$ cat src/rtl/score_bcd_counter.sv
// score_bcd_counter: three-digit BCD game score with pipe-edge counting,
// saturation at MAX_SCORE and an optional session high score.
// Optional feature macro: SCORE_HIGH_EN (high-score registers and ports).
module score_bcd_counter #(
  parameter int unsigned MAX_SCORE = 999
) (
  input  logic       clk,
  input  logic       reset_n,
  input  logic       game_start,
  input  logic       pipe_passed,
  input  logic       game_over,
  output logic [9:0] score_ones,
  output logic [9:0] score_tens,
  output logic [9:0] score_hund,
`ifdef SCORE_HIGH_EN
  output logic [9:0] hi_ones,
  output logic [9:0] hi_tens,
  output logic [9:0] hi_hund,
  output logic       new_high,
`endif
  output logic       saturated,
  output logic [1:0] state_o
);

  localparam int unsigned DIGIT_W = 4;
  localparam int unsigned OUT_W   = 10;

  localparam logic [DIGIT_W-1:0] MAX_ONES = DIGIT_W'(MAX_SCORE % 10);
  localparam logic [DIGIT_W-1:0] MAX_TENS = DIGIT_W'((MAX_SCORE / 10) % 10);
  localparam logic [DIGIT_W-1:0] MAX_HUND = DIGIT_W'((MAX_SCORE / 100) % 10);

  typedef enum logic [1:0] {
    IDLE = 2'b00,
    PLAY = 2'b01,
    OVER = 2'b10
  } state_t;

  state_t             state;
  logic               pipe_q;
  logic               sat_q;
  logic [DIGIT_W-1:0] ones, tens, hund;
  logic [DIGIT_W-1:0] ones_nxt, tens_nxt, hund_nxt;
  logic               inc;
  logic               play_end;

  // Rising edge of pipe_passed while playing and no control event pending
  assign inc = pipe_passed & ~pipe_q & (state == PLAY) & ~game_over & ~game_start;

  // PLAY -> OVER transition on this edge (game_start wins over game_over)
  assign play_end = (state == PLAY) & game_over & ~game_start;

  // Game state: start/restart from any state, end only from PLAY
  always_ff @(posedge clk or negedge reset_n) begin
    if (!reset_n) begin
      state <= IDLE;
    end else if (game_start) begin
      state <= PLAY;
    end else if (play_end) begin
      state <= OVER;
    end
  end

  // Previous pipe_passed level, loaded in every state
  always_ff @(posedge clk or negedge reset_n) begin
    if (!reset_n) begin
      pipe_q <= 1'b0;
    end else begin
      pipe_q <= pipe_passed;
    end
  end

  // BCD increment with ripple carry from ones to hundreds
  always_comb begin
    ones_nxt = ones;
    tens_nxt = tens;
    hund_nxt = hund;
    if (ones == DIGIT_W'(9)) begin
      ones_nxt = '0;
      if (tens == DIGIT_W'(9)) begin
        tens_nxt = '0;
        hund_nxt = (hund == DIGIT_W'(9)) ? '0 : hund + DIGIT_W'(1);
      end else begin
        tens_nxt = tens + DIGIT_W'(1);
      end
    end else begin
      ones_nxt = ones + DIGIT_W'(1);
    end
  end

  // Score digits and saturation flag; saturated score ignores further edges
  always_ff @(posedge clk or negedge reset_n) begin
    if (!reset_n) begin
      ones  <= '0;
      tens  <= '0;
      hund  <= '0;
      sat_q <= 1'b0;
    end else if (game_start) begin
      ones  <= '0;
      tens  <= '0;
      hund  <= '0;
      sat_q <= 1'b0;
    end else if (inc && !sat_q) begin
      ones  <= ones_nxt;
      tens  <= tens_nxt;
      hund  <= hund_nxt;
      sat_q <= (ones_nxt == MAX_ONES) && (tens_nxt == MAX_TENS) && (hund_nxt == MAX_HUND);
    end
  end

`ifdef SCORE_HIGH_EN
  logic [DIGIT_W-1:0] hi_ones_q, hi_tens_q, hi_hund_q;
  logic               new_high_q;
  logic               beats_high;

  // BCD digits compare lexicographically as a plain 12-bit number
  assign beats_high = {hund, tens, ones} > {hi_hund_q, hi_tens_q, hi_ones_q};

  // High score captured at game end when strictly exceeded; survives restarts
  always_ff @(posedge clk or negedge reset_n) begin
    if (!reset_n) begin
      hi_ones_q  <= '0;
      hi_tens_q  <= '0;
      hi_hund_q  <= '0;
      new_high_q <= 1'b0;
    end else begin
      new_high_q <= 1'b0;
      if (play_end && beats_high) begin
        hi_ones_q  <= ones;
        hi_tens_q  <= tens;
        hi_hund_q  <= hund;
        new_high_q <= 1'b1;
      end
    end
  end

  assign hi_ones  = OUT_W'(hi_ones_q);
  assign hi_tens  = OUT_W'(hi_tens_q);
  assign hi_hund  = OUT_W'(hi_hund_q);
  assign new_high = new_high_q;
`endif

  assign score_ones = OUT_W'(ones);
  assign score_tens = OUT_W'(tens);
  assign score_hund = OUT_W'(hund);
  assign saturated  = sat_q;
  assign state_o    = state;

endmodule
$ cat config.mk
export PLATFORM = ihp-sg13g2
export DESIGN_NAME = score_bcd_counter
export DESIGN_NICKNAME = d
export VERILOG_FILES = /design/src/rtl/score_bcd_counter.sv
export SDC_FILE = /design/constraint.sdc
export NUM_CORES = 1
export LEC_CHECK = 0
export ABC_AREA = 1
export BUFFER_PORTS_ARGS = -buffer_cell sg13g2_buf_2
export CAP_MARGIN = 20
export CELL_PAD_IN_SITES_DETAIL_PLACEMENT = 0
export CELL_PAD_IN_SITES_GLOBAL_PLACEMENT = 1
export CORE_MARGIN = 17
export CORE_UTILIZATION = 40
export DETAILED_ROUTE_END_ITERATION = 10
export PLACE_DENSITY = 0.94
export SYNTH_ARGS = -nofsm -noshare
export SYNTH_HDL_FRONTEND = slang
export SYNTH_SLANG_ARGS = --single-unit
$ cat constraint.sdc
create_clock -name clk -period 2.8 [get_ports clk]
set_input_delay 0.14 -clock clk [delete_from_list [all_inputs] [get_ports clk]]
set_output_delay 0.14 -clock clk [all_outputs]
set_load 0.02 [all_outputs]
==> out/metrics.sh, run 1 <==
FIN_SKEW_NS=0.0132
ANTENNADIODECOUNT=0
WL_PER_CELL_UM=20.3
GRT_ANTENNA_BEFORE_REPAIR=0
CRIT_PATH_MAX_FANOUT=5
FILLER_INSTANCES=286
ROUTE.ANTENNA.REMAINING_NETS=0
OUTCOME='finished clean'
MIN-DELAY-PATH-CLASS='in -> reg'
VIAS_PER_CELL=5.07
DRT_ITER0_DRC=54
TIGHTEST_SLEW_NS=0.232
SEQ_POWER_SHARE_PCT=72.2
ROUTE.METAL4.WL_UM=45
PLACE_CONGESTION=0.504
COUNT_OF_INSERTED_TAPCELLS=0
YS_SEQ_AREA_SHARE_PCT=42.4
REPORT.POWER.TOTAL_W=0.000434
POWER_FRAC_COMB_PCT=7.5
YOSYS.AREA.TOP_TYPE='sg13g2_dfrbpq_1'
SYNTHESIS.YOSYS.WARNINGS=1
SETUP_VIOL_COUNT_FINAL=0
GLOBALROUTEOVERFLOWTOTAL=0
DRIVE_ABOVE_1_SHARE_PCT=25.7
FINALWORSTSETUPSLACK_NS=1.68
FINAL_NETS=178
POSTCTSRESIZEDCELLS=0
FP.DIEH_UM=102
DR_TOTAL_VIAS=867
CLK_PATH_BUF_DEPTH=2
POST_CTS_HOLD_BUFFER_COUNT=0
SUM_OF_NEGATIVE_SETUP_SLACK_NS=0
PORT_BUF_INSERTS=19
CRIT_ARRIVAL_NS=1.19
DIE_AREA_UM2=10400
DR.MAX_LAYER_USED='Metal4'
DIE_X_UM=102
POST-ROUTE-PERIOD-UTIL_PCT=40.2
POST-CTS-SETUP-BUFFERS=0
MOST_FREQUENTLY_USED_CELL_TYPE_IN_THE_POST_SYNTHESIS_NETLIST='sg13g2_nand2_1'
RSZ0062_AT_GRT='false'
NETSWITCHINGPOWER_W=0.0000795
FINALHOLDVIOLCOUNT=0
GLOBALROUTETOTALUTIL_PCT=4.71
COREAREA_UM2=4320
FP-ROW-COUNT=17
LAYOUT-AREA-OVERHEAD-VS-SYNTH_PCT=12.6
LARGEST_NET_DEGREE_AT_THE_START_OF_GLOBAL_ROUTING=9
SYN-INSTANCE-COUNT=145
ENDPOINT_TYPE_OF_THE_WORST_SETUP_PATH='flop'
CTS_MADE_BUFFERS=5
DRCVIOLATIONCOUNT=0
YOSYS.AREA.TOP_TYPE_SHARE_PCT=42.4
MAXCAPVIOLCOUNT=0
FIRST_GLOBAL_VIAS=916
NETLIST_TOP_CELLS_COUNT='30 x sg13g2_nand2_1, 18 x sg13g2_buf_1, 16 x sg13g2_dfrbpq_1, 16 x sg13g2_inv_1, 13 x sg13g2_o21ai_1'
SYNTHTOPCELLSBYAREA='sg13g2_dfrbpq_1 42%, sg13g2_nand2_1 12%, sg13g2_buf_1 7.1%, sg13g2_o21ai_1 6.4%, sg13g2_nand3_1 5.4%'
REQUIRED_NS=2.86
FIRST_PASS_GRT_WIRE_LENGTH_UM=5410
PRE_CTS_WS_NS=1.69
CTS_TREE='built'
METAL3_WIRELENGTH_UM=1560
CTS.ROOT.BUFFER_CELL='sg13g2_buf_2'
YOSYS.CELL_TYPES.COUNT=19
VDD_DROP_MAX_mV=1.42
DRV_SLEW=0
CLOCK_LATENCY_NS=0.18
PWR-SHARE-CLK_PCT=20.3
TIMING.SLEW.HEADROOM_PCT=90.8
LAYOUT_MIN_CYCLE_TIME_NS=1.12
P_PER_AREA_nW_PER_UM2=208
P_LEAK_nW=142
YS_FF_LATCH=16
HTREE_LEVELS=2
CLK_PIN_SLEW_NS=0.06
INTERNAL_POWER_W=0.000354
POWER_SWITCHING_SHARE_PCT=18.3
DP.FINAL_HPWL_UM=2840
SETUP.WORST_PATH.START_CLASS='flop'
DR.PASS1.ITERS=4
FINAL_UTIL_PCT=48.2
FMAX_MHz=889
SYN-MEAN-INSTANCE-AREA_UM2=12.7
ROUTED_WIRE_LENGTH_UM=3470
PINS_OVER_THEIR_FANOUT_LIMIT=0
INITIAL_UTILIZATION_PCT=42.8
TRITONCTS_NUM_SINKS=16
CRITPATHKIND='reg -> reg'
IO-PIN-COUNT=38
YS_DOMINANT_REG_CELL='sg13g2_dfrbpq_1'
NETLIST_AREA_UM2=1850
METAL2WIRELENGTH_UM=1870
layer usage:
| metal | GRT usage, % | vias to the layer above |
|---|---|---|
| Metal1 | - | 484 |
| Metal2 | 11.9 | 369 |
| Metal3 | 7.57 | 14 |
| Metal4 | 0 | 0 |
| Metal5 | 0 | - |
sequential cells by signal, summed over array words and instances (netlist names):
signal	cells
hund	4
ones	4
tens	4
state_o	2
pipe_q	1
saturated	1
worst paths after layout:
| check | cells past startpoint | slack (ns) | endpoint | from |
|---|---|---|---|---|
| max | 12 | 1.68 | saturated | ones[0] |
| min | 1 | 0.06 | pipe_q | pipe_passed |
| max reg2reg | 12 | 1.68 | saturated | ones[0] |
| min reg2reg | 2 | 0.32 | saturated | saturated |
| max in group asynchronous | 2 | 2.37 | state_o[1] | reset_n |
| min in group asynchronous | 1 | 0.12 | tens[3] | reset_n |
cell type report:
cell class / count / area [um2] / share of cell area (%)
inverter: 20 / 116 / 5.58
timing repair buffer: 22 / 194 / 9.34
multi-input combinational: 90 / 809 / 38.9
sequential: 16 / 784 / 37.7
tie: 18 / 131 / 6.28
clock buffer: 5 / 45.4 / 2.18
cells by family (layout without fill, tap and decap cells):
group / count (synthesis) / in the layout / share of synthesized area (%)
simple gates: 70 / 70 / 32.9
compound gates: 17 / 17 / 8.55
flops: 16 / 16 / 42.4
buf+inv: 38 / 47 / 13.4
xor+xnor: 3 / 3 / 2.36
other cells: 1 / 18 / 0.393
power by group through the flow:
stage                     sequential [W]  combinational [W]  clock [W]
after global placement          0.000317          0.0000310          0
after global routing            0.000313          0.0000362  0.0000981
final                           0.000313          0.0000327  0.0000880
after CTS                       0.000313          0.0000319  0.0000886
after detailed placement        0.000318          0.0000318          0
after floorplan                 0.000320          0.0000235          0
worst max-delay path: stages (launching register included):
cell,delay [ns]
sg13g2_dfrbpq_1,0.24
sg13g2_inv_2,0.07
sg13g2_nor2_2,0.06
sg13g2_nand2_2,0.08
sg13g2_nor2_2,0.12
sg13g2_nand2_2,0.08
sg13g2_nand2_1,0.05
sg13g2_nand2_2,0.06
sg13g2_nor2_2,0.06
sg13g2_nand2_1,0.05
sg13g2_nor2_1,0.06
sg13g2_nand2_1,0.06
sg13g2_nand2_1,0.03
placed cells by master, fill, tap and decap left out, types with 2 or more instances in the layout:
cell type | synthesis | layout
sg13g2_tielo | 1 | 18
sg13g2_nor2_2 | 9 | 9
sg13g2_nand2b_1 | 3 | 3
sg13g2_o21ai_1 | 13 | 13
sg13g2_inv_2 | 4 | 4
sg13g2_buf_2 | 0 | 24
sg13g2_nand2_2 | 5 | 5
sg13g2_xnor2_1 | 3 | 3
sg13g2_nand3_1 | 11 | 11
sg13g2_nand2_1 | 30 | 30
sg13g2_inv_1 | 16 | 16
sg13g2_dfrbpq_1 | 16 | 16
sg13g2_buf_1 | 18 | 3
sg13g2_nand4_1 | 2 | 2
sg13g2_a21oi_1 | 3 | 3
sg13g2_nor2_1 | 7 | 7
stage by stage:
stage / area, um2 / hold slack, ns / instances
after floorplan: 1970 / 0.172 / 162
after CTS: 2080 / 0.0586 / 171
after detailed placement: 2030 / 0.244 / 166
after global routing: 2080 / 0.0476 / 171
after global placement: 2030 / 0.238 / 166
final: 2080 / 0.0608 / 171
No activity file was read; power rests on OpenSTA's default activity.
==> run 2: changes to the inputs <==
- CORE_UTILIZATION: 40 -> 38
- PLACE_DENSITY: 0.94 -> 0.9
- clock period: 2.8 -> 1.05 ns (I/O delays scaled with it)
==> run 2 against run 1 <==
  * The flow now finishes with violations (setup timing)
  * Global-route usage is 0.41 points higher
  * Sequential power rose to 2.7 times the previous value
  * Register-to-register slack worse by 1.7 ns
  * Critical path type unchanged
  * Highest routed layer unchanged
==> out/metrics.sh, run 2 (synthesis gave the netlist of run 1 again) <==
OUTCOME='finished with violations'
FAILED_CHECKS='setup timing'
PINS_OVER_THEIR_FANOUT_LIMIT=0  # unchanged
CRIT_ARRIVAL_NS=1.15  # -0.04 ns
VDD_DROP_MAX_mV=3.12  # +120%
FMAX_MHz=935  # +5.2%
CLOCK_LATENCY_NS=0.19  # about the same
GLOBALROUTEOVERFLOWTOTAL=0  # unchanged
ROUTED_WIRE_LENGTH_UM=3970  # +14%
P_PER_AREA_nW_PER_UM2=484  # +130%
DR.PASS1.ITERS=4  # unchanged
SETUP_VIOL_COUNT_FINAL=2  # +2
PLACE_CONGESTION=0.534  # +5.9%
LAYOUT_MIN_CYCLE_TIME_NS=1.07  # -0.0554 ns
COUNT_OF_INSERTED_TAPCELLS=0  # unchanged
RSZ0062_AT_GRT='true'
PLACEDINSTANCEAREA_UM2=2110  # +3.7%
FP.DIEH_UM=104  # +1.7%
TRITONCTS_NUM_SINKS=16  # unchanged
CLK_PIN_SLEW_NS=0.06  # about the same
COREAREA_UM2=4440  # +2.9%
POST-ROUTE-PERIOD-UTIL_PCT=102  # +62 points
LARGEST_NET_DEGREE_AT_THE_START_OF_GLOBAL_ROUTING=9  # unchanged
WL_PER_CELL_UM=18.9  # -7.0%
DRT_ITER0_DRC=44  # -19%
HTREE_LEVELS=2  # unchanged
DRCVIOLATIONCOUNT=0  # unchanged
GRT_ANTENNA_BEFORE_REPAIR=0  # unchanged
PRE_CTS_WS_NS=-0.0340  # -1.72 ns
DRIVE_ABOVE_1_SHARE_PCT=31.0  # +5.2 points
MIN-DELAY-PATH-CLASS='in -> async'
FIN_SKEW_NS=0.00629  # -0.00695 ns
SETUP.WORST_PATH.START_CLASS='flop'
PORT_BUF_INSERTS=19  # unchanged
MAXCAPVIOLCOUNT=0  # unchanged
CRITPATHKIND='reg -> reg'
IO-PIN-COUNT=38  # unchanged
FINALWORSTSETUPSLACK_NS=-0.0191  # -1.69 ns
DP.FINAL_HPWL_UM=2920  # +2.8%
ROUTE.ANTENNA.REMAINING_NETS=0  # unchanged
CTS_MADE_BUFFERS=5  # unchanged
CTS_TREE='built'
DR_TOTAL_VIAS=1018  # +17%
ANTENNADIODECOUNT=0  # unchanged
FIRST_PASS_GRT_WIRE_LENGTH_UM=5920  # +9.3%
DIE_AREA_UM2=10800  # +3.5%
TIMING.SLEW.HEADROOM_PCT=90.7  # about the same
CRIT_PATH_MAX_FANOUT=4  # -1
REG_TOP3='hund x4, ones x4, tens x4'
REQUIRED_NS=1.13  # -1.73 ns
FIRST_GLOBAL_VIAS=986  # +7.6%
CELL_AREA_AFTER_LAYOUT_UM2=2440  # +17%
LAYOUT-AREA-OVERHEAD-VS-SYNTH_PCT=32.1
REPORT.POWER.TOTAL_W=0.00118  # +170%
INITIAL_UTILIZATION_PCT=41.6  # -1.2 points
ENDPOINT_TYPE_OF_THE_WORST_SETUP_PATH='flop'
VIAS_PER_CELL=4.85  # -4.4%
LAYOUT.CELLS.MOST_COMMON='sg13g2_buf_1'
P_LEAK_nW=136  # -4.0%
CLK_PATH_BUF_DEPTH=2  # unchanged
GLOBALROUTETOTALUTIL_PCT=5.13  # +0.41 points
MOST_FREQUENT_CELLS_IN_THE_LAYOUT='35 x sg13g2_buf_1, 29 x sg13g2_buf_2, 23 x sg13g2_nand2_1'
DRV_SLEW=0  # unchanged
CTS.ROOT.BUFFER_CELL='sg13g2_buf_2'
FINAL_NETS=217  # +22%
HOLDWS_NS=0.0261  # -0.0347 ns
FP-ROW-COUNT=17  # unchanged
DIE_X_UM=104  # +1.7%
TIGHTEST_SLEW_NS=0.233  # +0.00107 ns
FINAL_UTIL_PCT=54.9  # +6.8 points
FINALHOLDVIOLCOUNT=0  # unchanged
-- run 2: cell count changes in the layout (fill, tap and decap cells not counted), sizes merged --
| cell | before | now |
|---|---|---|
| dlygate4sd3 | 0 | 2 |
| buf | 27 | 64 |
-- run 2: area by class of cell --
type | instances | area, um2
Clock buffer | 5 | 45.4
Fill cell | 257 | 2000
Inverter | 20 | 122
Multi-Input combinational cell | 90 | 844
Sequential cell | 16 | 795
Tie cell | 18 | 131
Timing Repair Buffer | 61 | 504
-- run 2: final timing paths --
kind                            start         end  slack (ns)  cells past startpoint
max                           ones[1]     tens[3]       -0.02                     10
min                           reset_n     tens[3]        0.03                      1
max reg2reg                   ones[1]     tens[3]       -0.02                     10
min reg2reg                state_o[1]  state_o[1]        0.32                      2
max in group asynchronous     reset_n  state_o[1]        0.72                      2
min in group clk            game_over  state_o[1]        0.06                      3
-- run 2: stage by stage --
step | TNS (ns) | std cells
after detailed placement | -0.0586 | 176
after CTS | 0 | 189
after global placement | -0.0119 | 176
after global routing | -0.493 | 210
final | -0.0381 | 210
after floorplan | 0 | 162
-- run 2: power breakdown --
part | internal (W) | total (W) | switching [W]
clock | 0.0000943 | 0.000238 | 0.000143
sequential | 0.000831 | 0.000836 | 0.00000527
combinational | 0.0000352 | 0.000108 | 0.0000725
-- run 2: what timing repair did --
action,CTS,global route
resized for setup,7,12
pin swaps,5,15
setup buffers,6,21
endpoints found under the hold margin,2,0
hold buffers,2,0
setup endpoints to repair,2,12
-- run 2: metal layers --
layer,vias to the layer above,part of all wire (%),track usage (%),routed length [um]
Metal3,10,43,8.32,1720
Metal5,-,0,0,0
Metal1,558,-,-,-
Metal4,0,1.3,0,53
Metal2,450,55,12.7,2200
-- run 2: worst max-delay path: stages, from the launching register on --
cell and delay (ns):
sg13g2_dfrbpq_2 0.21, sg13g2_buf_1 0.08, sg13g2_nor2_2 0.06, sg13g2_nand2_2 0.06, sg13g2_nor2_2 0.09, sg13g2_buf_1 0.10, sg13g2_buf_1 0.07, sg13g2_nand4_1 0.08
sg13g2_nand3_1 0.08, sg13g2_buf_1 0.08, sg13g2_o21ai_1 0.05
==> run 3: changes to the inputs <==
- TNS_END_PERCENT: default -> 1
==> run 3 against run 2 <==
  * The flow still finishes with violations (setup timing)
  * Utilization shrank 1.7 points
  * Worst hold slack gained 0.0026 ns
  * Clock-buffer cell count is the same
  * Non-clock buffer count shrank 9
  * Clock skew is essentially flat
  * Sequential cell count is the same
  * Highest routed layer unchanged
==> out/metrics.sh, run 3 (synthesis gave the netlist of run 1 again) <==
CLK_PATH_BUF_DEPTH=2  # unchanged
COREAREA_UM2=4440  # unchanged
DEPTH_OF_THE_WORST_REGISTER_TO_REGISTER_PATH=12  # +2
FIRST_GLOBAL_VIAS=986  # unchanged
DR.PASS1.ITERS=4  # unchanged
TRITONCTS_NUM_SINKS=16  # unchanged
TIGHTEST_SLEW_NS=0.230  # -0.00232 ns
FINALWORSTSETUPSLACK_NS=-0.0366  # -0.0174 ns
RSZ0062_AT_GRT='true'
CRIT_TOP_CELL='sg13g2_nand2_2'
GLOBALROUTETOTALUTIL_PCT=5.13  # unchanged
VIAS_PER_CELL=4.81  # -0.86%
CLK_PIN_SLEW_NS=0.05  # about the same
TIMING.CRITICAL_PATH.CELLS='buf_1 -> nor2_2 -> nand2_2 -> nor2_2 -> nand2_2 -> nand2_1 -> nand2_2 -> nor2_2 -> nand2_2 -> nor2_2 -> nand2_2 -> nand2_1'
CLOCK_LATENCY_NS=0.19  # about the same
FAILED_CHECKS='setup timing'
WL_PER_CELL_UM=19.3  # +2.1%
CRITICAL-PATH-MAX-STAGE-DELAY_NS=0.21  # about the same
CRIT-REG2REG-LAUNCH='ones[1]'
FINAL_NETS=208  # -4.1%
OUTCOME='finished with violations'
CRITPATHKIND='reg -> reg'
P_PER_AREA_nW_PER_UM2=494  # +2.1%
CP_SLOWEST_CELL='sg13g2_dfrbpq_2'
CRIT_PATH_MAX_FANOUT=4  # unchanged
HTREE_LEVELS=2  # unchanged
METAL3_WIRELENGTH_UM=1690  # -1.8%
INITIAL_UTILIZATION_PCT=41.6  # unchanged
REG_TOP3='hund x4, ones x4, tens x4'
DRT_ITER0_DRC=53  # +20%
GRT_ANTENNA_BEFORE_REPAIR=0  # unchanged
DR_TOTAL_VIAS=966  # -5.1%
REG2REG_TO='saturated'
DIE_X_UM=104  # unchanged
PRE_CTS_WS_NS=-0.0340  # unchanged
PORT_BUF_INSERTS=19  # unchanged
CELL_AREA_AFTER_LAYOUT_UM2=2360  # -3.1%
DP.FINAL_HPWL_UM=2920  # unchanged
VDD_DROP_MAX_mV=3.01  # -3.6%
CRIT_ARRIVAL_NS=1.16  # about the same
SETUP.WORST_PATH.START_CLASS='flop'
FP.DIEH_UM=104  # unchanged
ROUTE.ANTENNA.REMAINING_NETS=0  # unchanged
PINS_OVER_THEIR_FANOUT_LIMIT=0  # unchanged
TIMING.SLEW.HEADROOM_PCT=90.8  # +0.092 points
INSTANCES_NO_FILL=201  # -4.3%
ROUTED_WIRE_LENGTH_UM=3880  # -2.3%
FINALHOLDVIOLCOUNT=0  # unchanged
REQUIRED_NS=1.13  # about the same
DRIVE_ABOVE_1_SHARE_PCT=30.3  # -0.60 points
MIN-DELAY-PATH-CLASS='in -> async'
MAXCAPVIOLCOUNT=0  # unchanged
PLACEDINSTANCEAREA_UM2=2110  # unchanged
DIE_AREA_UM2=10800  # unchanged
FIRST_PASS_GRT_WIRE_LENGTH_UM=5920  # unchanged
FIN_SKEW_NS=0.00605  # -0.000235 ns
METAL2WIRELENGTH_UM=2150  # -2.1%
DRCVIOLATIONCOUNT=0  # unchanged
HOLDWS_NS=0.0286  # +0.00256 ns
GLOBALROUTEOVERFLOWTOTAL=0  # unchanged
LAYOUT-AREA-OVERHEAD-VS-SYNTH_PCT=28.0
LAYOUT.CELLS.MOST_COMMON='sg13g2_buf_1'
MOST_FREQUENT_CELLS_IN_THE_LAYOUT='28 x sg13g2_buf_1, 27 x sg13g2_buf_2, 25 x sg13g2_nand2_1'
CTS.ROOT.BUFFER_CELL='sg13g2_buf_2'
FP-ROW-COUNT=17  # unchanged
ANTENNADIODECOUNT=0  # unchanged
PLACE_CONGESTION=0.534  # unchanged
LARGEST_NET_DEGREE_AT_THE_START_OF_GLOBAL_ROUTING=9  # unchanged
FMAX_MHz=920  # -1.6%
POST-ROUTE-PERIOD-UTIL_PCT=103  # +1.7 points
WORST_SETUP_PATH_ENDPOINT='saturated'
CP-STARTPOINT='ones[1]'
NUMPLACEDINSTANCES=176  # unchanged
SETUP_VIOL_COUNT_FINAL=2  # unchanged
IO-PIN-COUNT=38  # unchanged
DRV_SLEW=0  # unchanged
COUNT_OF_INSERTED_TAPCELLS=0  # unchanged
ROUTE.METAL4.WL_UM=36  # -32%
REGTOREGSETUPSLACK_NS=-0.04  # -0.02 ns
CTS_MADE_BUFFERS=5  # unchanged
ENDPOINT_TYPE_OF_THE_WORST_SETUP_PATH='flop'
LAYOUT_MIN_CYCLE_TIME_NS=1.09  # +0.0174 ns
CTS_TREE='built'
P_LEAK_nW=141  # +3.1%
==> run 3: cell count changes in the layout (fill, tap and decap cells not counted) <==
cell / delta
sg13g2_buf_1: -7
sg13g2_buf_2: -2
sg13g2_nand2_1: +2
sg13g2_nand2_2: -2
==> run 3: what timing repair did <==
action	CTS	global route
setup buffers	6	12
resized for setup	7	8
endpoints found under the setup margin	2	12
pin swaps	5	12
hold endpoints to repair	2	0
hold buffers	2	0
==> run 3: report_power, final <==
part / switching (W) / total [W] / internal, W
logic: 0.0000690 / 0.0000973 / 0.0000283
registers: 0.00000573 / 0.000837 / 0.000831
clock network: 0.000140 / 0.000234 / 0.0000942
==> run 3: area by class of cell <==
| cell class | count | area [um2] |
|---|---|---|
| flip-flops and latches | 16 | 795 |
| fillers | 260 | 2080 |
| tie cells | 18 | 131 |
| inverters | 20 | 122 |
| clock buffers | 5 | 45.4 |
| repair buffers | 52 | 435 |
| multi-input cells | 90 | 836 |
==> run 3: how the worst min path moves through the flow <==
stage / slack (ns) / start / to / cells past startpoint
floorplan: 0.08 / pipe_passed / pipe_q / 0
global placement: 0.15 / pipe_passed / pipe_q / 1
detailed placement: 0.15 / pipe_passed / pipe_q / 1
CTS: 0.02 / reset_n / tens[3] / 1
global route: 0.004 / reset_n / tens[3] / 1
finish: 0.03 / reset_n / tens[3] / 1
==> run 3: through the flow <==
stage | TNS [ns] | utilization (%) | power, W
after floorplan | 0 | - | 0.000915
after global placement | -0.0119 | 47.5 | 0.000932
after detailed placement | -0.0586 | 47.5 | 0.000934
after CTS | 0 | 50.7 | 0.00117
after global routing | -0.576 | 53.2 | 0.00121
final | -0.0665 | 53.2 | 0.00117
==> run 3: metal layers <==
metal   up-vias  global-route usage, %  part of all wire (%)
Metal1      544                      -                     -
Metal2      414                   12.7                    55
Metal3        8                   8.32                    44
Metal4        0                      0                  0.93
Metal5        -                      0                     0
==> run 3: critical path, delay by kind of cell, from the launching register on <==
kind	cells	cell delay (ns)
flip-flops	1	0.21
AND/OR/NAND/NOR	11	0.68
buffers and inverters	1	0.09
